[config.mk]
export PLATFORM = asap7
export DESIGN_NAME = rv_fetch_unit
export DESIGN_NICKNAME = d
export VERILOG_FILES = /design/src/rtl/rv_fetch_unit.sv
export SDC_FILE = /design/constraint.sdc
export NUM_CORES = 1
export LEC_CHECK = 0
export ABC_AREA = 0
export BUFFER_PORTS_ARGS = -buffer_cell BUFx3_ASAP7_75t_R
export CAP_MARGIN = 10
export CORE_AREA = 1.5 1.5 30.6 30.8
export CORNER = WC
export DETAILED_ROUTE_END_ITERATION = 8
export DIE_AREA = 0 0 32.1 32.3
export GPL_TIMING_DRIVEN = 0
export PLACE_DENSITY = 0.52
export SYNTH_ARGS = -nofsm -noshare
export SYNTH_HDL_FRONTEND = slang
export SYNTH_SLANG_ARGS = --single-unit
export TNS_END_PERCENT = 50
[constraint.sdc]
# times in ps, capacitances in fF
create_clock -name clk -period 780 [get_ports clk]
set_input_delay 117 -clock clk [delete_from_list [all_inputs] [get_ports clk]]
set_output_delay 117 -clock clk [all_outputs]
set_load 2 [all_outputs]
[src/rtl/rv_fetch_unit.sv]
// Instruction-fetch stage: pipelined req/gnt/rvalid fetch into a prefetch FIFO towards ID,
// with redirect handling that drains responses belonging to squashed requests.
module rv_fetch_unit #(
    parameter int unsigned           ADDR_WIDTH      = 32,
    parameter int unsigned           INST_WIDTH      = 32,
    parameter int unsigned           FIFO_DEPTH      = 4,
    parameter int unsigned           MAX_OUTSTANDING = 2,
    parameter logic [ADDR_WIDTH-1:0] RESET_PC        = '0
) (
    input  logic                  clk,
    input  logic                  rst_n,
    output logic                  I_MEM_req,
    output logic [ADDR_WIDTH-1:0] I_MEM_addr,
    input  logic                  I_MEM_gnt,
    input  logic                  I_MEM_rvalid,
    input  logic [INST_WIDTH-1:0] I_MEM_rdata,
    input  logic                  redirect_valid,
    input  logic [ADDR_WIDTH-1:0] redirect_addr,
    output logic                  inst_valid,
    input  logic                  inst_ready,
    output logic [INST_WIDTH-1:0] inst_data,
    output logic [ADDR_WIDTH-1:0] inst_pc,
    output logic [ADDR_WIDTH-1:0] inst_nextPc
);

    localparam int unsigned OUT_W = $clog2(MAX_OUTSTANDING + 1);
    localparam int unsigned CNT_W = $clog2(FIFO_DEPTH + 1);
    localparam int unsigned PTR_W = $clog2(FIFO_DEPTH);
    localparam int unsigned AQ_W  = (MAX_OUTSTANDING > 1) ? $clog2(MAX_OUTSTANDING) : 1;
    localparam int unsigned SUM_W = ((OUT_W > CNT_W) ? OUT_W : CNT_W) + 1;

    typedef struct packed {
        logic [INST_WIDTH-1:0] inst;
        logic [ADDR_WIDTH-1:0] pc;
    } fetch_entry_t;

    logic [ADDR_WIDTH-1:0] pc_q;
    logic [OUT_W-1:0]      out_q;
    logic [OUT_W-1:0]      disc_q;
    logic [OUT_W-1:0]      out_n;

    logic [ADDR_WIDTH-1:0] aq_mem [MAX_OUTSTANDING];
    logic [AQ_W-1:0]       aq_wr;
    logic [AQ_W-1:0]       aq_rd;

    fetch_entry_t          fifo_mem [FIFO_DEPTH];
    logic [PTR_W-1:0]      fifo_wr;
    logic [PTR_W-1:0]      fifo_rd;
    logic [CNT_W-1:0]      fifo_cnt;
    fetch_entry_t          head;

    logic                  credit_ok;
    logic                  fire;
    logic                  rsp_ok;
    logic                  rsp_keep;
    logic                  rsp_drop;
    logic                  pop;
    logic [ADDR_WIDTH-1:0] redir_pc;

    // Address queue depth need not be a power of two, so wrap explicitly.
    function automatic logic [AQ_W-1:0] aq_next(input logic [AQ_W-1:0] p);
        aq_next = (p == AQ_W'(MAX_OUTSTANDING - 1)) ? '0 : p + AQ_W'(1);
    endfunction

    // Squashed requests still occupy an outstanding slot until their response drains.
    assign credit_ok = (out_q < OUT_W'(MAX_OUTSTANDING)) &&
                       ((SUM_W'(out_q) + SUM_W'(fifo_cnt)) < SUM_W'(FIFO_DEPTH));

    assign I_MEM_req  = credit_ok & ~redirect_valid & rst_n;
    assign I_MEM_addr = pc_q;

    assign fire     = I_MEM_req & I_MEM_gnt;
    assign rsp_ok   = I_MEM_rvalid && (out_q != '0);
    assign rsp_keep = rsp_ok && !redirect_valid && (disc_q == '0);
    assign rsp_drop = rsp_ok && !redirect_valid && (disc_q != '0);
    assign pop      = inst_valid & inst_ready & ~redirect_valid;
    assign out_n    = out_q + OUT_W'(fire) - OUT_W'(rsp_ok);
    assign redir_pc = redirect_addr & ~ADDR_WIDTH'(3);

    assign head        = fifo_mem[fifo_rd];
    assign inst_valid  = (fifo_cnt != '0);
    assign inst_data   = inst_valid ? head.inst : '0;
    assign inst_pc     = inst_valid ? head.pc : '0;
    assign inst_nextPc = inst_valid ? head.pc + ADDR_WIDTH'(4) : '0;

    // Control state: PC, credit counters, queue pointers.
    always_ff @(posedge clk) begin
        if (!rst_n) begin
            pc_q     <= RESET_PC;
            out_q    <= '0;
            disc_q   <= '0;
            aq_wr    <= '0;
            aq_rd    <= '0;
            fifo_wr  <= '0;
            fifo_rd  <= '0;
            fifo_cnt <= '0;
        end else begin
            out_q <= out_n;
            if (redirect_valid) begin
                // No request fires here, so everything still outstanding is stale.
                pc_q     <= redir_pc;
                disc_q   <= out_n;
                aq_wr    <= '0;
                aq_rd    <= '0;
                fifo_wr  <= '0;
                fifo_rd  <= '0;
                fifo_cnt <= '0;
            end else begin
                if (fire) begin
                    pc_q  <= pc_q + ADDR_WIDTH'(4);
                    aq_wr <= aq_next(aq_wr);
                end
                if (rsp_drop) begin
                    disc_q <= disc_q - OUT_W'(1);
                end
                if (rsp_keep) begin
                    aq_rd   <= aq_next(aq_rd);
                    fifo_wr <= fifo_wr + PTR_W'(1);
                end
                if (pop) begin
                    fifo_rd <= fifo_rd + PTR_W'(1);
                end
                fifo_cnt <= fifo_cnt + CNT_W'(rsp_keep) - CNT_W'(pop);
            end
        end
    end

    // Storage arrays carry no reset; validity is tracked by the pointers above.
    always_ff @(posedge clk) begin
        if (fire) begin
            aq_mem[aq_wr] <= pc_q;
        end
        if (rsp_keep) begin
            fifo_mem[fifo_wr] <= '{inst: I_MEM_rdata, pc: aq_mem[aq_rd]};
        end
    end

    a_no_orphan_rvalid: assert property (@(posedge clk) disable iff (!rst_n)
        !(I_MEM_rvalid && (out_q == '0)));

    a_no_fifo_overflow: assert property (@(posedge clk) disable iff (!rst_n)
        !(rsp_keep && !pop && (fifo_cnt == CNT_W'(FIFO_DEPTH))));

endmodule

[asap7_excerpts/config.mk]
# Excerpt of asap7/config.mk
# A value set with ?= is a default, which the design's own settings replace.
export DONT_USE_CELLS          = *x1p*_ASAP7* *xp*_ASAP7*
export DONT_USE_CELLS          += SDF* ICG*
export PLACE_DENSITY ?= 0.60
export MIN_ROUTING_LAYER       ?= M2
export MIN_CLK_ROUTING_LAYER   ?= M4
export MAX_ROUTING_LAYER       ?= M7
[asap7_excerpts/tech.lef]
# Excerpt of asap7/lef/asap7_tech_1x_201209.lef
LAYER M1
  TYPE ROUTING ;
  DIRECTION VERTICAL ;
  PITCH 0.036 ;
  WIDTH 0.018 ;
END M1
LAYER M2
  TYPE ROUTING ;
  DIRECTION HORIZONTAL ;
  WIDTH 0.018 ;
  PITCH 0.045 0.036 ;
END M2
LAYER M3
  TYPE ROUTING ;
  DIRECTION VERTICAL ;
  PITCH 0.036 ;
  WIDTH 0.018 ;
END M3
LAYER M4
  TYPE ROUTING ;
  DIRECTION HORIZONTAL ;
  PITCH 0.048 ;
  WIDTH 0.024 ;
END M4
LAYER M5
  TYPE ROUTING ;
  DIRECTION VERTICAL ;
  PITCH 0.048 ;
  WIDTH 0.024 ;
END M5
LAYER M6
  TYPE ROUTING ;
  DIRECTION HORIZONTAL ;
  PITCH 0.064 ;
  WIDTH 0.032 ;
END M6
LAYER M7
  TYPE ROUTING ;
  DIRECTION VERTICAL ;
  PITCH 0.064 ;
  WIDTH 0.032 ;
  TYPE ROUTING ;
  DIRECTION VERTICAL ;
END M7
# Excerpt of asap7/lef/asap7sc7p5t_28_R_1x_220121a.lef
SITE asap7sc7p5t
  CLASS CORE ;
  SIZE 0.054 BY 0.270 ;
END asap7sc7p5t
[asap7_excerpts/setRC.tcl]
# Excerpt of asap7/setRC.tcl
# Resistance in kohm and capacitance in fF, per um of wire. Final timing uses extracted values instead.
set_layer_rc -layer M2 -resistance 4.62311E-02 -capacitance 1.84542E-01
set_layer_rc -layer M3 -resistance 3.63251E-02 -capacitance 1.53955E-01
set_layer_rc -layer M4 -resistance 2.03083E-02 -capacitance 1.89434E-01
set_layer_rc -layer M5 -resistance 1.93005E-02 -capacitance 1.71593E-01
set_layer_rc -layer M6 -resistance 1.18619E-02 -capacitance 1.76146E-01
set_layer_rc -layer M7 -resistance 1.25311E-02 -capacitance 1.47030E-01
set_wire_rc -signal -resistance 3.23151E-02 -capacitance 1.73323E-01
set_wire_rc -clock -resistance 5.13971E-02 -capacitance 1.44549E-01
[asap7_excerpts/cells.lib]
/* Parts of the Liberty data used for synthesis and timing (excerpt, values as in the source). It
   holds, for a selection of cell families, the type with the most instances after synthesis (run
   1). Some cells of the worst setup path after synthesis (run 1) are included. Some of that path's
   arcs have their delay table, with only the index points near the path's slews and loads. Where
   several tables fit an arc's edges, the slowest sets its delay; tables that set no delay on this
   path are left out. The other tables are samples, cut to their first index points. All files have
   the units and conditions of the first. Other cells, attributes and tables are omitted. */
/* asap7/lib/NLDM/asap7sc7p5t_AO_RVT_SS_nldm_211120.lib.gz */
library (asap7sc7p5t_AO_RVT_SS_nldm_211120) {
  delay_model : table_lookup;
  capacitive_load_unit (1,ff);
  leakage_power_unit : "1pW";
  time_unit : "1ps";
  voltage_unit : "1V";
  nom_temperature : 100;
  nom_voltage : 0.63;
  operating_conditions (PVT_0P63V_100C) {
    process : 1;
    temperature : 100;
    voltage : 0.63;
  }
  lu_table_template (delay_template_7x7_x1) {
    variable_1 : input_net_transition;
    variable_2 : total_output_net_capacitance;
  }
  power_lut_template (power_template_7x7_x1) {
    variable_1 : input_transition_time;
    variable_2 : total_output_net_capacitance;
  }
  cell (AO211x2_ASAP7_75t_R) {
    area : 0.23328;
    pin (Y) {
      direction : output;
      function : "(A1 * A2) + (B) + (C)";
      timing () {
        related_pin : "C";
        timing_sense : positive_unate;
        timing_type : combinational;
        when : "(A1 * !A2 * !B)";
        cell_fall (delay_template_7x7_x1) {
          index_1 ("20, 40, 80");
          index_2 ("1.44, 2.88");
          values ( \
            "38.1993, 43.502", \
            "43.6756, 48.9364", \
            "51.4716, 56.9572" \
          );
        }
      }
    }
    pin (A1) {
      direction : input;
      capacitance : 0.843544;
      rise_capacitance : 0.834482;
      fall_capacitance : 0.843544;
    }
    pin (A2) {
      direction : input;
      capacitance : 0.793978;
      rise_capacitance : 0.789468;
      fall_capacitance : 0.793978;
    }
    pin (B) {
      direction : input;
      capacitance : 0.768002;
      rise_capacitance : 0.759513;
      fall_capacitance : 0.768002;
    }
    pin (C) {
      direction : input;
      capacitance : 0.807729;
      rise_capacitance : 0.807729;
      fall_capacitance : 0.805662;
    }
  }
  cell (AO21x1_ASAP7_75t_R) {
    area : 0.08748;
    leakage_power () {
      value : 1595.57;
    }
    pin (Y) {
      direction : output;
      function : "(A1 * A2) + (B)";
      internal_power () {
        related_pin : "B";
        when : "(!A1 * !A2)";
        rise_power (power_template_7x7_x1) {
          index_1 ("5, 10, 20");
          index_2 ("0.72, 1.44");
          values ( \
            "0.0825674, 0.085276", \
            "0.0801757, 0.0829891", \
            "0.0757783, 0.0782676" \
          );
        }
      }
    }
    pin (A1) {
      direction : input;
      capacitance : 0.514506;
      rise_capacitance : 0.514506;
      fall_capacitance : 0.50706;
    }
    pin (A2) {
      direction : input;
      capacitance : 0.528252;
      rise_capacitance : 0.528014;
      fall_capacitance : 0.528252;
    }
    pin (B) {
      direction : input;
      capacitance : 0.529141;
      rise_capacitance : 0.525341;
      fall_capacitance : 0.529141;
    }
  }
}
/* asap7/lib/NLDM/asap7sc7p5t_INVBUF_RVT_SS_nldm_220122.lib.gz */
library (asap7sc7p5t_INVBUF_RVT_SS_nldm_211120) {
  cell (INVx1_ASAP7_75t_R) {
    area : 0.04374;
    leakage_power () {
      value : 707.158;
    }
    pin (Y) {
      direction : output;
      function : "!A";
    }
    pin (A) {
      direction : input;
      capacitance : 0.578766;
      rise_capacitance : 0.578766;
      fall_capacitance : 0.578112;
    }
  }
}
/* asap7/lib/NLDM/asap7sc7p5t_OA_RVT_SS_nldm_211120.lib.gz */
library (asap7sc7p5t_OA_RVT_SS_nldm_211120) {
  lu_table_template (delay_template_7x7_x1) {
    variable_1 : input_net_transition;
    variable_2 : total_output_net_capacitance;
  }
  cell (OA211x2_ASAP7_75t_R) {
    area : 0.11664;
    pin (Y) {
      direction : output;
      function : "(A1 * B * C) + (A2 * B * C)";
      timing () {
        related_pin : "A2";
        timing_sense : positive_unate;
        timing_type : combinational;
        cell_rise (delay_template_7x7_x1) {
          index_1 ("10, 20, 40");
          index_2 ("1.44, 2.88");
          values ( \
            "38.6386, 45.1171", \
            "41.541, 48.0157", \
            "47.8231, 54.2805" \
          );
        }
      }
    }
    pin (A1) {
      direction : input;
      capacitance : 0.452518;
      rise_capacitance : 0.450054;
      fall_capacitance : 0.452518;
    }
    pin (A2) {
      direction : input;
      capacitance : 0.481403;
      rise_capacitance : 0.481403;
      fall_capacitance : 0.480953;
    }
    pin (B) {
      direction : input;
      capacitance : 0.364942;
      rise_capacitance : 0.364942;
      fall_capacitance : 0.359935;
    }
    pin (C) {
      direction : input;
      capacitance : 0.375156;
      rise_capacitance : 0.375156;
      fall_capacitance : 0.368269;
    }
  }
}
/* asap7/lib/NLDM/asap7sc7p5t_SEQ_RVT_SS_nldm_220123.lib */
library (asap7sc7p5t_SEQ_RVT_SS_nldm_220123) {
  lu_table_template (delay_template_7x7) {
    variable_1 : input_net_transition;
    variable_2 : total_output_net_capacitance;
  }
  power_lut_template (passive_power_template_7x1) {
    variable_1 : input_transition_time;
  }
  cell (DFFHQNx1_ASAP7_75t_R) {
    area : 0.2916;
    leakage_power () {
      value : 3148.24;
    }
    pin (QN) {
      direction : output;
      function : "IQN";
      timing () {
        related_pin : "CLK";
        timing_sense : non_unate;
        timing_type : rising_edge;
        cell_rise (delay_template_7x7) {
          index_1 ("5, 10");
          index_2 ("2.88, 5.76");
          values ( \
            "89.0468, 110.158", \
            "90.8545, 111.962" \
          );
        }
      }
    }
    pin (CLK) {
      direction : input;
      capacitance : 0.446638;
      rise_capacitance : 0.446567;
      fall_capacitance : 0.446638;
      internal_power () {
        when : "(!D * !QN)";
        fall_power (passive_power_template_7x1) {
          index_1 ("5, 10, 20");
          values ( \
            "0.451302, 0.449199, 0.445102" \
          );
        }
      }
    }
    pin (D) {
      direction : input;
      capacitance : 0.524726;
      rise_capacitance : 0.524726;
      fall_capacitance : 0.518657;
    }
    ff (IQN,IQNN) {
      clocked_on : "CLK";
      next_state : "!D";
    }
  }
}
/* asap7/lib/NLDM/asap7sc7p5t_SIMPLE_RVT_SS_nldm_211120.lib.gz */
library (asap7sc7p5t_SIMPLE_RVT_SS_nldm_211120) {
  lu_table_template (delay_template_7x7_x1) {
    variable_1 : input_net_transition;
    variable_2 : total_output_net_capacitance;
  }
  cell (AND3x4_ASAP7_75t_R) {
    area : 0.20412;
    pin (Y) {
      direction : output;
      function : "(A * B * C)";
      timing () {
        related_pin : "C";
        timing_sense : positive_unate;
        timing_type : combinational;
        cell_rise (delay_template_7x7_x1) {
          index_1 ("10, 20, 40");
          index_2 ("2.88, 5.76, 11.52");
          values ( \
            "41.7022, 48.2762, 59.2694", \
            "44.1928, 50.754, 61.7617", \
            "48.4401, 54.904, 66.0079" \
          );
        }
      }
    }
    pin (A) {
      direction : input;
      capacitance : 0.929651;
      rise_capacitance : 0.929185;
      fall_capacitance : 0.929651;
    }
    pin (B) {
      direction : input;
      capacitance : 0.88764;
      rise_capacitance : 0.88764;
      fall_capacitance : 0.854746;
    }
    pin (C) {
      direction : input;
      capacitance : 0.919501;
      rise_capacitance : 0.919501;
      fall_capacitance : 0.884543;
    }
  }
  cell (NAND2x1_ASAP7_75t_R) {
    area : 0.08748;
    leakage_power () {
      value : 1019.9;
    }
    pin (Y) {
      direction : output;
      function : "(!A) + (!B)";
    }
    pin (A) {
      direction : input;
      capacitance : 0.924899;
      rise_capacitance : 0.924899;
      fall_capacitance : 0.89242;
    }
    pin (B) {
      direction : input;
      capacitance : 0.924444;
      rise_capacitance : 0.924352;
      fall_capacitance : 0.924444;
    }
  }
  cell (NOR2x1_ASAP7_75t_R) {
    area : 0.08748;
    leakage_power () {
      value : 1352.53;
    }
    pin (Y) {
      direction : output;
      function : "(!A * !B)";
    }
    pin (A) {
      direction : input;
      capacitance : 0.940205;
      rise_capacitance : 0.913092;
      fall_capacitance : 0.940205;
    }
    pin (B) {
      direction : input;
      capacitance : 0.955654;
      rise_capacitance : 0.955654;
      fall_capacitance : 0.953931;
    }
  }
}
# [Cells and area after synthesis (run 1), for the excerpt's cell types]
[synth_cells_by_type] lib_cell="DFFHQNx1" count=354 area_um2=103.226
[synth_cells_by_type] lib_cell="AO21x1" count=280 area_um2=24.494
[synth_cells_by_type] lib_cell="NOR2x1" count=276 area_um2=24.144
[synth_cells_by_type] lib_cell="NAND2x1" count=191 area_um2=16.709
[synth_cells_by_type] lib_cell="INVx1" count=180 area_um2=7.873
[synth_cells_by_type] lib_cell="OA211x2" count=115 area_um2=13.414
[synth_cells_by_type] lib_cell="AO211x2" count=8 area_um2=1.866
[synth_cells_by_type] lib_cell="AND3x4" count=1 area_um2=0.204
[synth_cells_by_type] lib_cell="types not in the excerpt (34)" count=610 area_um2=59.384
[synth_cells_by_type] lib_cell="total" count=2015 area_um2=251.315

# [Worst setup path after synthesis (run 1), arc by arc]
# No wires, ideal clock.
[synth_path_start] kind="reg2out" launch_clk_at_ps=0.0
[synth_path_arcs] lib_cell="DFFHQNx1" arc="CLK -> QN" edges="rise -> rise" input_transition_ps=0.0 fanout=9 load_fF=4.37 cell_delay_ps=98.2
[synth_path_arcs] lib_cell="INVx2" arc="A -> Y" edges="rise -> fall" input_transition_ps=78.7 fanout=8 load_fF=3.22 cell_delay_ps=32.4
[synth_path_arcs] lib_cell="BUFx2" arc="A -> Y" edges="fall -> fall" input_transition_ps=34.4 fanout=10 load_fF=3.82 cell_delay_ps=45.3
[synth_path_arcs] lib_cell="BUFx2" arc="A -> Y" edges="fall -> fall" input_transition_ps=26.5 fanout=10 load_fF=4.97 cell_delay_ps=45.6
[synth_path_arcs] lib_cell="AO211x2" arc="C -> Y" edges="fall -> fall" input_transition_ps=31.8 fanout=2 load_fF=2.05 cell_delay_ps=43.7
[synth_path_arcs] lib_cell="AOI22x1" arc="A2 -> Y" edges="fall -> rise" input_transition_ps=19.9 fanout=3 load_fF=1.49 cell_delay_ps=26.2
[synth_path_arcs] lib_cell="AND3x1" arc="A -> Y" edges="rise -> rise" input_transition_ps=37.8 fanout=5 load_fF=3.19 cell_delay_ps=59.7
[synth_path_arcs] lib_cell="AND4x2" arc="B -> Y" edges="rise -> rise" input_transition_ps=54.2 fanout=3 load_fF=2.04 cell_delay_ps=64.7
[synth_path_arcs] lib_cell="AND3x4" arc="C -> Y" edges="rise -> rise" input_transition_ps=31.1 fanout=2 load_fF=1.29 cell_delay_ps=43.0
[synth_path_arcs] lib_cell="OA211x2" arc="A2 -> Y" edges="rise -> rise" input_transition_ps=16.8 fanout=1 load_fF=1.12 cell_delay_ps=39.2
[synth_path_arcs] lib_cell="BUFx6f" arc="A -> Y" edges="rise -> rise" input_transition_ps=20.5 fanout=1 load_fF=2.00 cell_delay_ps=25.1
[synth_capture] arrival_ps=522.9 t_required_ps=663.0 setup_slack_ps=140.1

==> results_dict.tcl, run 1 <==
set metrics [dict create \
    run_status "complete, but fails checks" \
    violations "setup timing" \
    placeableCoreArea_sq_um 847 \
    drc 0 \
    layout.cells.non_filler 2537 \
    path_clk_slew_ps 25 \
    number_of_routed_nets_with_antenna_violations 0 \
    synth.yosys.seq_area_share 0.411 \
    wl_per_cell_um 2.68 \
    yosys.cell_types.count 42 \
    critPathSlowestCell "DFFHQNx1_ASAP7_75t_R" \
    synthToLayoutAreaGrowth_pct 14.9 \
    post_synth_main_area_contributors "DFFHQNx1_ASAP7_75t_R (41%), AO21x1_ASAP7_75t_R (9.7%), NOR2x1_ASAP7_75t_R (9.6%), NAND2x1_ASAP7_75t_R (6.6%), OA21x2_ASAP7_75t_R (5.8%)" \
    critPathTopFamily "compound AO/OA/AOI/OAI gates" \
    synth.avg_cell_area_sq_um 0.125 \
    pre_cts_ws_ps -22.9 \
    tritoncts_num_sinks 354 \
    timing.final.max_slew_violations 0 \
    topRoutingLayerUsed "M5" \
    grt_max_degree 23 \
    finalSetupViolations 15 \
    rsz0062_at_grt "yes" \
    post_synth_inst_count 2015 \
    critical_path.endpoint_type "output port" \
    initial_core_util 0.297 \
    gp_congestion 0.558 \
    die-width_um 32.1 \
    finalSetupTns_ps -191 \
    critical_path_buf_inv_count 5 \
    total_power_mw 1.20 \
    num_rows 108 \
    vdd.ir_drop.worst_mv 1.56 \
    layout-drive-gt1-share 0.368 \
    yosysWarningCount 1 \
    die_area_sq_mm 0.00104 \
    totalWireLength_um 6810 \
    fin_ws_ps -23.1 \
    drtPass1Iterations 4 \
    chipHeight_um 32.3 \
    m3RoutedLength_um 3080 \
    grt_pass1_wl_um 9910 \
    globalRouteTotalUtil 0.0760 \
    cts-buffers-inserted 21 \
    hpwl_um 5050 \
    insertion_delay_ps 133 \
    worst_ep_arrival_time_ps 686 \
    netlist_area_sq_um 251 \
    crit_fanout 10 \
    power.density_mw_per_mm2 4160 \
    final.min_clock_period_ps 803 \
    final_min_period_over_clock_period 1.03 \
    routed-via-count 18300 \
    max-slew-margin-rel 0.524 \
    numPortBuffers 191 \
    cts_hold_buffers 0 \
    final_hold_viol_count 0 \
    drt-m2-wl_um 2960 \
    wl_m4_um 616 \
    synth_largest_type_area_fraction 0.411 \
    cp.required_ps 663 \
    fin_worst_hold_slack_ps 12.1 \
    synth_most_common_cell "DFFHQNx1_ASAP7_75t_R" \
    timing.hold.worst.start "redirect_addr[23]" \
    worst_setup_path_start_kind "flip-flop" \
    yosysTopAreaCell "DFFHQNx1_ASAP7_75t_R" \
    tightestPinTransition_ps 152 \
    slowest_delay_ps 81 \
    placed_cells_incl_taps 2482 \
    worst-r2r-setup-slack_ps 139 \
    cts_htree_levels 1 \
    design.final.nets 2325 \
    achievable-frequency_mhz 1250 \
    synthArstFlopShare 0 \
    clock_root_buffer "BUFx8_ASAP7_75t_R" \
    cts.path.max_buffers 3 \
    synth_ff_type "DFFHQNx1_ASAP7_75t_R" \
    drt_first_iter_violations 355 \
    worst_setup_path_class "flip-flop to output port" \
    global_route.overflow_total 0 \
    first_global_vias 16300 \
    hp-class "input port to flip-flop" \
    max-cap-violations 0 \
    tritoncts_clock_tree "built" \
    synth-seq-cells 354 \
    antenna_cells 0 \
    synth.top_cells.by_count "DFFHQNx1_ASAP7_75t_R (354), AO21x1_ASAP7_75t_R (280), NOR2x1_ASAP7_75t_R (276)" \
    timing.clock.skew_ps 12.0 \
    routed_via_density 7.21 \
    worst_r2r_startpoint "fifo_cnt[1]" \
    count_of_pins_on_the_block_boundary 200 \
    static-leakage-power_nw 4000 \
    crit_path_cell_trace "BUFx6f -> BUFx6f -> BUFx4f -> OA211x2 -> AO21x2 -> AND2x2 -> AND3x4 -> AO21x1 -> OA211x2 -> BUFx2 -> BUFx3" \
]
-- registers in the layout, summed over array words and instances, names as in the netlist, named ones only --
| register | cells |
|---|---|
| I_MEM_addr | 30 |
| aq_mem | 60 |
| aq_rd | 1 |
| aq_wr | 1 |
| disc_q | 2 |
| fifo_cnt | 3 |
| fifo_mem | 248 |
| fifo_rd | 2 |
| fifo_wr | 2 |
| out_q | 2 |
-- metrics by stage --
| stage | utilization | instance area, sq um |
|---|---|---|
| 3_3_place_gp | 0.326 | 276 |
| 5_1_grt | 0.341 | 289 |
| 4_1_cts | 0.340 | 288 |
| 3_5_place_dp | 0.326 | 276 |
| 2_1_floorplan | - | 252 |
| 6_report | 0.341 | 289 |
-- path summary, 6_finish.rpt --
check | to | cells past startpoint
max | inst_nextPc[30] | 11
min | I_MEM_addr[23] | 2
max reg2reg | fifo_cnt[2] | 10
min reg2reg | aq_mem[0][15] | 2
-- cell type report --
cell class | instances | area (sq um)
fill | 3994 | 558
clock inverter | 5 | 0.437
tap | 271 | 7.90
inverter | 182 | 8.03
clock buffer | 30 | 7.35
timing repair buffer | 213 | 19.3
multi-input combinational | 1319 | 129
tie | 6 | 0.262
sequential | 354 | 103
buffer | 157 | 13.4
-- report_power, final --
group / internal (mW) / switching [mW] / leakage, nW
Combinational: 0.184 / 0.135 / 2720
Clock: 0.155 / 0.147 / 162
Sequential: 0.531 / 0.0452 / 1120
-- logic make-up (layout without fill, tap and decap cells) --
kind of cell | after synthesis | in the layout | share of synthesized area
AND/OR/NAND/NOR | 686 | 686 | 0.243
AO/OA/AOI/OAI | 605 | 605 | 0.247
flip-flops | 354 | 354 | 0.411
buffers and inverters | 341 | 587 | 0.0808
XOR/XNOR | 27 | 27 | 0.0173
adder cells (fa/ha/maj) | 1 | 1 | 0.000812
other | 1 | 6 | 0.000174
-- repair_timing --
| item | 4_1_cts | 5_1_grt |
|---|---|---|
| resized for setup | 72 | 11 |
| gates cloned | 2 | 0 |
| pin swaps | 12 | 4 |
| setup endpoints to repair | 58 | 54 |
| setup buffers | 18 | 2 |
-- cell usage in the layout, fill, tap and decap left out, types with 18 or more instances in the layout --
| cell | count |
|---|---|
| AND2x2_ASAP7_75t_R | 75 |
| DFFHQNx1_ASAP7_75t_R | 353 |
| AND3x1_ASAP7_75t_R | 29 |
| BUFx3_ASAP7_75t_R | 196 |
| XNOR2x2_ASAP7_75t_R | 19 |
| OA211x2_ASAP7_75t_R | 115 |
| BUFx16f_ASAP7_75t_R | 18 |
| INVx1_ASAP7_75t_R | 180 |
| NAND2x1_ASAP7_75t_R | 188 |
| OR2x2_ASAP7_75t_R | 32 |
| AO21x1_ASAP7_75t_R | 274 |
| OR3x1_ASAP7_75t_R | 44 |
| OA21x2_ASAP7_75t_R | 143 |
| NOR2x1_ASAP7_75t_R | 276 |
| BUFx2_ASAP7_75t_R | 147 |
-- layer usage --
layer / GRT usage / vias to the layer above
M1: - / 7108
M2: 0.192 / 10100
M3: 0.147 / 960
M4: 0.0199 / 104
M5: 0.0111 / 0
M6: 0 / 0
M7: 0 / -
No activity file was read; power rests on OpenSTA's default activity.
==> run 2, diff against run 1 <==
--- a/config.mk
+++ b/config.mk
@@ -5,13 +5,14 @@
 export SDC_FILE = /design/constraint.sdc
 export NUM_CORES = 1
 export LEC_CHECK = 0
-export ABC_AREA = 0
+export ABC_AREA = 1
+export ABC_CLOCK_PERIOD_IN_PS = 780
 export BUFFER_PORTS_ARGS = -buffer_cell BUFx3_ASAP7_75t_R
 export CAP_MARGIN = 10
-export CORE_AREA = 1.5 1.5 30.6 30.8
+export CORE_AREA = 1.5 1.5 31.7 31.9
 export CORNER = WC
 export DETAILED_ROUTE_END_ITERATION = 8
-export DIE_AREA = 0 0 32.1 32.3
+export DIE_AREA = 0 0 33.2 33.4
 export GPL_TIMING_DRIVEN = 0
 export PLACE_DENSITY = 0.52
 export SYNTH_ARGS = -nofsm -noshare
==> results_dict.tcl, run 2 <==
set metrics [dict create \
    run_status "complete, but fails checks" \
    violations "setup timing" \
    critical_path.endpoint_type "output port" \
    hp-class "input port to flip-flop" \
    final_hold_viol_count 0 \
    drtPass1Iterations 4 \
    achievable-frequency_mhz 1260 \
    synthToLayoutAreaGrowth_pct 14.7 \
    synth-seq-cells 354 \
    synth.yosys.seq_area_share 0.380 \
    static-leakage-power_nw 4290 \
    layout_common_cells "NOR2x1_ASAP7_75t_R (418), DFFHQNx1_ASAP7_75t_R (354), AO21x1_ASAP7_75t_R (332)" \
    cts.path.max_buffers 3 \
    area.sequential_sq_um 103 \
    synth_largest_type_area_fraction 0.380 \
    routed-via-count 19500 \
    power.density_mw_per_mm2 4360 \
    post_synth_main_area_contributors "DFFHQNx1_ASAP7_75t_R (38%), NOR2x1_ASAP7_75t_R (14%), AO21x1_ASAP7_75t_R (11%), OAI21x1_ASAP7_75t_R (6.3%), AOI21x1_ASAP7_75t_R (5.4%)" \
    synth.top_cells.by_count "NOR2x1_ASAP7_75t_R (423), DFFHQNx1_ASAP7_75t_R (354), AO21x1_ASAP7_75t_R (332)" \
    insertion_delay_ps 135 \
    worst_r2r_startpoint "out_q[0]" \
    most_flops_register "fifo_mem" \
    die-width_um 33.2 \
    total_power_mw 1.36 \
    yosys.cell_types.count 39 \
    final.min_clock_period_ps 791 \
    cp.required_ps 663 \
    cell_depth_of_the_worst_flop_to_flop_path 9 \
    tightestPinTransition_ps 166 \
    worst-r2r-setup-slack_ps 226 \
    number_of_routed_nets_with_antenna_violations 0 \
    die_area_sq_mm 0.00111 \
    path_clk_slew_ps 23 \
    initial_core_util 0.297 \
    gp_congestion 0.553 \
    first_global_vias 17900 \
    tritoncts_num_sinks 354 \
    timing.final.max_slew_violations 0 \
    count_of_pins_on_the_block_boundary 200 \
    synth_ff_type "DFFHQNx1_ASAP7_75t_R" \
    wl_per_cell_um 2.72 \
    timing.clock.skew_ps 14.0 \
    fill_count 4398 \
    post_synth_inst_count 2141 \
    grt_max_degree 21 \
    synthArstFlopShare 0 \
    final_core_util 0.341 \
    drt_first_iter_violations 251 \
    yosysTopAreaCell "DFFHQNx1_ASAP7_75t_R" \
    multi_input_area_sq_um 150 \
    cts_htree_levels 1 \
    chipHeight_um 33.4 \
    grt_pass1_wl_um 10800 \
    synth_most_common_cell "NOR2x1_ASAP7_75t_R" \
    worst_hold_path_endpoint "I_MEM_addr[11]" \
    timing.hold.worst_path_depth 3 \
    tritoncts_clock_tree "built" \
    max-cap-violations 0 \
    final_min_period_over_clock_period 1.01 \
    routed_via_density 7.17 \
    finalInstanceArea_sq_um 311 \
    worstReg2RegEnd "fifo_mem[1][31]" \
    placeableCoreArea_sq_um 913 \
    num_rows 112 \
    globalRouteTotalUtil 0.0776 \
    layout-drive-gt1-share 0.271 \
    max-slew-margin-rel 0.480 \
    vdd.ir_drop.worst_mv 1.73 \
    layout.cells.most_common "NOR2x1_ASAP7_75t_R" \
    placedInstanceArea_sq_um 296 \
    antenna_cells 0 \
    pre_cts_ws_ps 107 \
    drc 0 \
    timing.hold.worst.start "redirect_addr[11]" \
    finalSetupViolations 4 \
    fin_ws_ps -10.9 \
    totalWireLength_um 7380 \
    rsz0062_at_grt "yes" \
    clock_root_buffer "BUFx8_ASAP7_75t_R" \
    worst_ep_arrival_time_ps 674 \
    crit_fanout 7 \
    worst_setup_path_class "flip-flop to output port" \
    worst_setup_path_start_kind "flip-flop" \
    largest_register_ffs 248 \
    design.final.nets 2491 \
    cts-buffers-inserted 23 \
    synth.avg_cell_area_sq_um 0.127 \
    numPortBuffers 189 \
    netlist_area_sq_um 272 \
    finalSetupTns_ps -23.4 \
    yosysWarningCount 1 \
    global_route.overflow_total 0 \
    hpwl_um 5640 \
]
-- run 2: repair_timing --
action	in CTS	in global routing
endpoints found under the hold margin	0	0
pin swaps	30	30
setup endpoints to repair	19	54
hold buffers	0	0
gates cloned	3	1
resized for setup	13	16
setup buffers	39	17
-- run 2: report_power, final --
part	switching [mW]	internal [mW]	total, mW
clock	0.153	0.182	0.336
combinational	0.251	0.202	0.456
sequential	0.0420	0.522	0.565
total	0.447	0.907	1.36
-- run 2: routing by layer --
layer  share of wire  wire length, um  GRT usage
M7                 0                0          0
M6                 0                0          0
M5             0.021              155     0.0106
M4             0.073              539     0.0160
M3              0.47             3470      0.156
M2              0.44             3210      0.193
-- run 2: worst max-delay path: stages (launching register included) --
cell and delay, ps:
DFFHQNx1_ASAP7_75t_R 81, BUFx12_ASAP7_75t_R 50, INVx11_ASAP7_75t_R 19, BUFx12f_ASAP7_75t_R 30, OAI21x1_ASAP7_75t_R 22, OAI22x1_ASAP7_75t_R 60, NOR2x1_ASAP7_75t_R 56, NAND2x1_ASAP7_75t_R 50
NOR2x2_ASAP7_75t_R 38, NAND2x2_ASAP7_75t_R 30, OA21x2_ASAP7_75t_R 44, NOR2x2_ASAP7_75t_R 17, BUFx6f_ASAP7_75t_R 28
-- run 2: how the worst max path moves through the flow --
stage / start / end / cells past startpoint
after floorplan: flip-flop / inst_nextPc[22] / 11
after global placement: flip-flop / inst_nextPc[21] / 13
after detailed placement: flip-flop / inst_nextPc[26] / 12
after CTS: flip-flop / inst_nextPc[22] / 12
after global routing: flip-flop / inst_nextPc[22] / 12
final: flip-flop / inst_nextPc[22] / 12
-- run 2: logic make-up (layout without fill, tap and decap cells) --
logic type / after synthesis / in the layout / share of synthesized area
and+or+nand+nor: 795 / 795 / 0.270
AOI/OAI and AO/OA: 715 / 715 / 0.275
DFF: 354 / 354 / 0.380
buffers and inverters: 265 / 555 / 0.0688
xor gates and xnor gates: 10 / 10 / 0.00591
adders and majority gates: 1 / 1 / 0.000752
other: 1 / 6 / 0.000161
-- run 2: area by class of cell --
| cell class | instances | area share |
|---|---|---|
| multi-input cells | 1521 | 0.482 |
| flip-flops and latches | 354 | 0.332 |
| repair buffers | 248 | 0.0686 |
| plain buffers | 156 | 0.0438 |
| clock buffers | 37 | 0.0280 |
| well taps | 281 | 0.0263 |
| inverters | 109 | 0.0169 |
| clock inverters | 4 | 0.00117 |
| tie cells | 6 | 0.000843 |
| repair inverters | 1 | 0.000375 |
-- run 2: through the flow --
step	hold slack, ps	instances
3_3_place_gp	80.1	2616
4_1_cts	2.09	2699
5_1_grt	1.38	2717
6_report	10.2	2717
3_5_place_dp	80.9	2616
2_1_floorplan	78.7	2146
==> run 3, diff against run 2 <==
--- a/config.mk
+++ b/config.mk
@@ -6,8 +6,8 @@
 export NUM_CORES = 1
 export LEC_CHECK = 0
 export ABC_AREA = 1
-export ABC_CLOCK_PERIOD_IN_PS = 780
-export BUFFER_PORTS_ARGS = -buffer_cell BUFx3_ASAP7_75t_R
+export ABC_CLOCK_PERIOD_IN_PS = 956
+export BUFFER_PORTS_ARGS = -buffer_cell BUFx2_ASAP7_75t_R
 export CAP_MARGIN = 10
 export CORE_AREA = 1.5 1.5 31.7 31.9
 export CORNER = WC
==> constraint.sdc (replaced) <==
# times in ps, capacitances in fF
create_clock -name clk -period 956 [get_ports clk]
set_input_delay 143.4 -clock clk [delete_from_list [all_inputs] [get_ports clk]]
set_output_delay 143.4 -clock clk [all_outputs]
set_load 2 [all_outputs]
==> results_dict.tcl, run 3 (same netlist as run 2, synthesis figures left out) <==
set metrics [dict create \
    path_clk_slew_ps 24 \
    layout-drive-gt1-share 0.246 \
    globalRouteTotalUtil 0.0773 \
    drc 0 \
    final_core_util 0.332 \
    critical_path.endpoint_type "output port" \
    power.share.switching 0.327 \
    chipHeight_um 33.4 \
    worstReg2RegEnd "fifo_mem[0][29]" \
    intPower_mw 0.725 \
    achievable-frequency_mhz 1170 \
    vdd.ir_drop.worst_mv 1.35 \
    finalSetupViolations 0 \
    cts.path.max_buffers 3 \
    crit_fanout 10 \
    routed-via-count 19400 \
    worst_r2r_startpoint "out_q[0]" \
    max-cap-violations 0 \
    hpwl_um 5650 \
    timing.hold.worst.start "redirect_addr[11]" \
    antenna_cells 0 \
    tritoncts_clock_tree "built" \
    slowest_delay_ps 93 \
    placedInstanceArea_sq_um 294 \
    tightestPinTransition_ps 167 \
    clock_root_buffer "BUFx8_ASAP7_75t_R" \
    initial_core_util 0.297 \
    power.share.sequential 0.425 \
    max-slew-margin-rel 0.477 \
    cts_htree_levels 1 \
    final.min_clock_period_ps 857 \
    crit_path_cell_trace "BUFx12f -> INVx11 -> BUFx2 -> OAI21x1 -> OAI22x1 -> NOR2x1 -> NAND2x1 -> NOR2x1 -> NAND2x1 -> OA21x2 -> NOR2x2 -> BUFx2" \
    cts_hold_buffers 0 \
    first_global_vias 17800 \
    num_rows 112 \
    largest_register_ffs 248 \
    worst_ep_arrival_time_ps 714 \
    grt_pass1_wl_um 10800 \
    run_status "complete, no violations" \
    worst-r2r-setup-slack_ps 393 \
    worst_hold_path_endpoint "I_MEM_addr[11]" \
    global_route.overflow_total 0 \
    static-leakage-power_nw 4020 \
    drt_first_iter_violations 272 \
    total_power_mw 1.08 \
    finalInstanceArea_sq_um 303 \
    power.share.clock 0.262 \
    final_hold_viol_count 0 \
    cp.required_ps 813 \
    routed_via_density 7.29 \
    number_of_routed_nets_with_antenna_violations 0 \
    timing.hold.worst_path_depth 3 \
    rsz0062_at_grt "no" \
    timing.final.max_slew_violations 0 \
    insertion_delay_ps 135 \
    ctsResizeCount 0 \
    critPathTopFamily "buffers and inverters" \
    hp-class "input port to flip-flop" \
    timing.clock.skew_ps 15.7 \
    worst_setup_path_start_kind "flip-flop" \
    tritoncts_num_sinks 354 \
    die-width_um 33.2 \
    critical_path_buf_inv_count 4 \
    finalSetupTns_ps 0 \
    postCtsSetupBuffers 0 \
    gp_congestion 0.556 \
    fin_worst_hold_slack_ps 38.0 \
    totalWireLength_um 7330 \
    critPathSlowestCell "DFFHQNx1_ASAP7_75t_R" \
    count_of_pins_on_the_block_boundary 200 \
    placeableCoreArea_sq_um 913 \
    numPortBuffers 189 \
    cts-buffers-inserted 22 \
    power.density_mw_per_mm2 3570 \
    grt_max_degree 23 \
    share_of_total_power_in_combinational_logic 0.313 \
    synthToLayoutAreaGrowth_pct 11.7 \
    cell_depth_of_the_worst_flop_to_flop_path 9 \
    design.final.nets 2430 \
    layout.cells.most_common "NOR2x1_ASAP7_75t_R" \
    most_flops_register "fifo_mem" \
    worst_setup_path_class "flip-flop to output port" \
    wl_per_cell_um 2.76 \
    layout_common_cells "NOR2x1_ASAP7_75t_R (423), DFFHQNx1_ASAP7_75t_R (354), AO21x1_ASAP7_75t_R (332)" \
    total_switching_power_mw 0.355 \
    drtPass1Iterations 4 \
    final_min_period_over_clock_period 0.897 \
    die_area_sq_mm 0.00111 \
]
-- run 3: worst max-delay path by stage --
| stage | cells after the start | slack, ps | from | to |
|---|---|---|---|---|
| after floorplan | 11 | 363 | flip-flop | inst_nextPc[22] |
| after detailed placement | 12 | 251 | flip-flop | inst_nextPc[30] |
| after global routing | 12 | 72 | flip-flop | inst_nextPc[26] |
| final | 12 | 99 | flip-flop | inst_nextPc[26] |
| after global placement | 12 | 252 | flip-flop | inst_nextPc[26] |
| after CTS | 12 | 103 | flip-flop | inst_nextPc[30] |
-- run 3: per-stage QoR --
step	cells	setup slack, ps
after floorplan	2146	363
after global placement	2616	252
after detailed placement	2616	251
after CTS	2654	103
after global routing	2654	71.9
final	2654	98.6
-- run 3: per-layer routing --
metal  global-route usage  vias up  wire length [um]
M2                  0.196    10900              3290
M7                      0        -                 0
M5                 0.0121        0               178
M6                      0        0                 0
M4                 0.0131      127               435
M3                  0.154      837              3430
M1                      -     7510                 -
-- run 3: area by class of cell --
class                      instances  area, sq um
buffer                           156         13.5
sequential                       354          103
clock inverter                     6        0.496
fill                            4292          610
tie                                6        0.262
tap                              281         8.19
clock buffer                      32         9.04
inverter                         109         5.21
multi-input combinational       1521          150
timing repair buffer             189         13.8
-- run 3: worst min-delay path, stage by stage --
cell,delay [ps]
BUFx2_ASAP7_75t_R,24
AOI22x1_ASAP7_75t_R,14
AOI21x1_ASAP7_75t_R,14
-- run 3: power by group through the flow --
stage	clock network, mW	registers (mW)	logic [mW]
3_3_place_gp	0	0.472	0.337
6_report	0.284	0.461	0.339
5_1_grt	0.297	0.464	0.357
2_1_floorplan	0	0.469	0.285
4_1_cts	0.287	0.461	0.340
3_5_place_dp	0	0.473	0.339
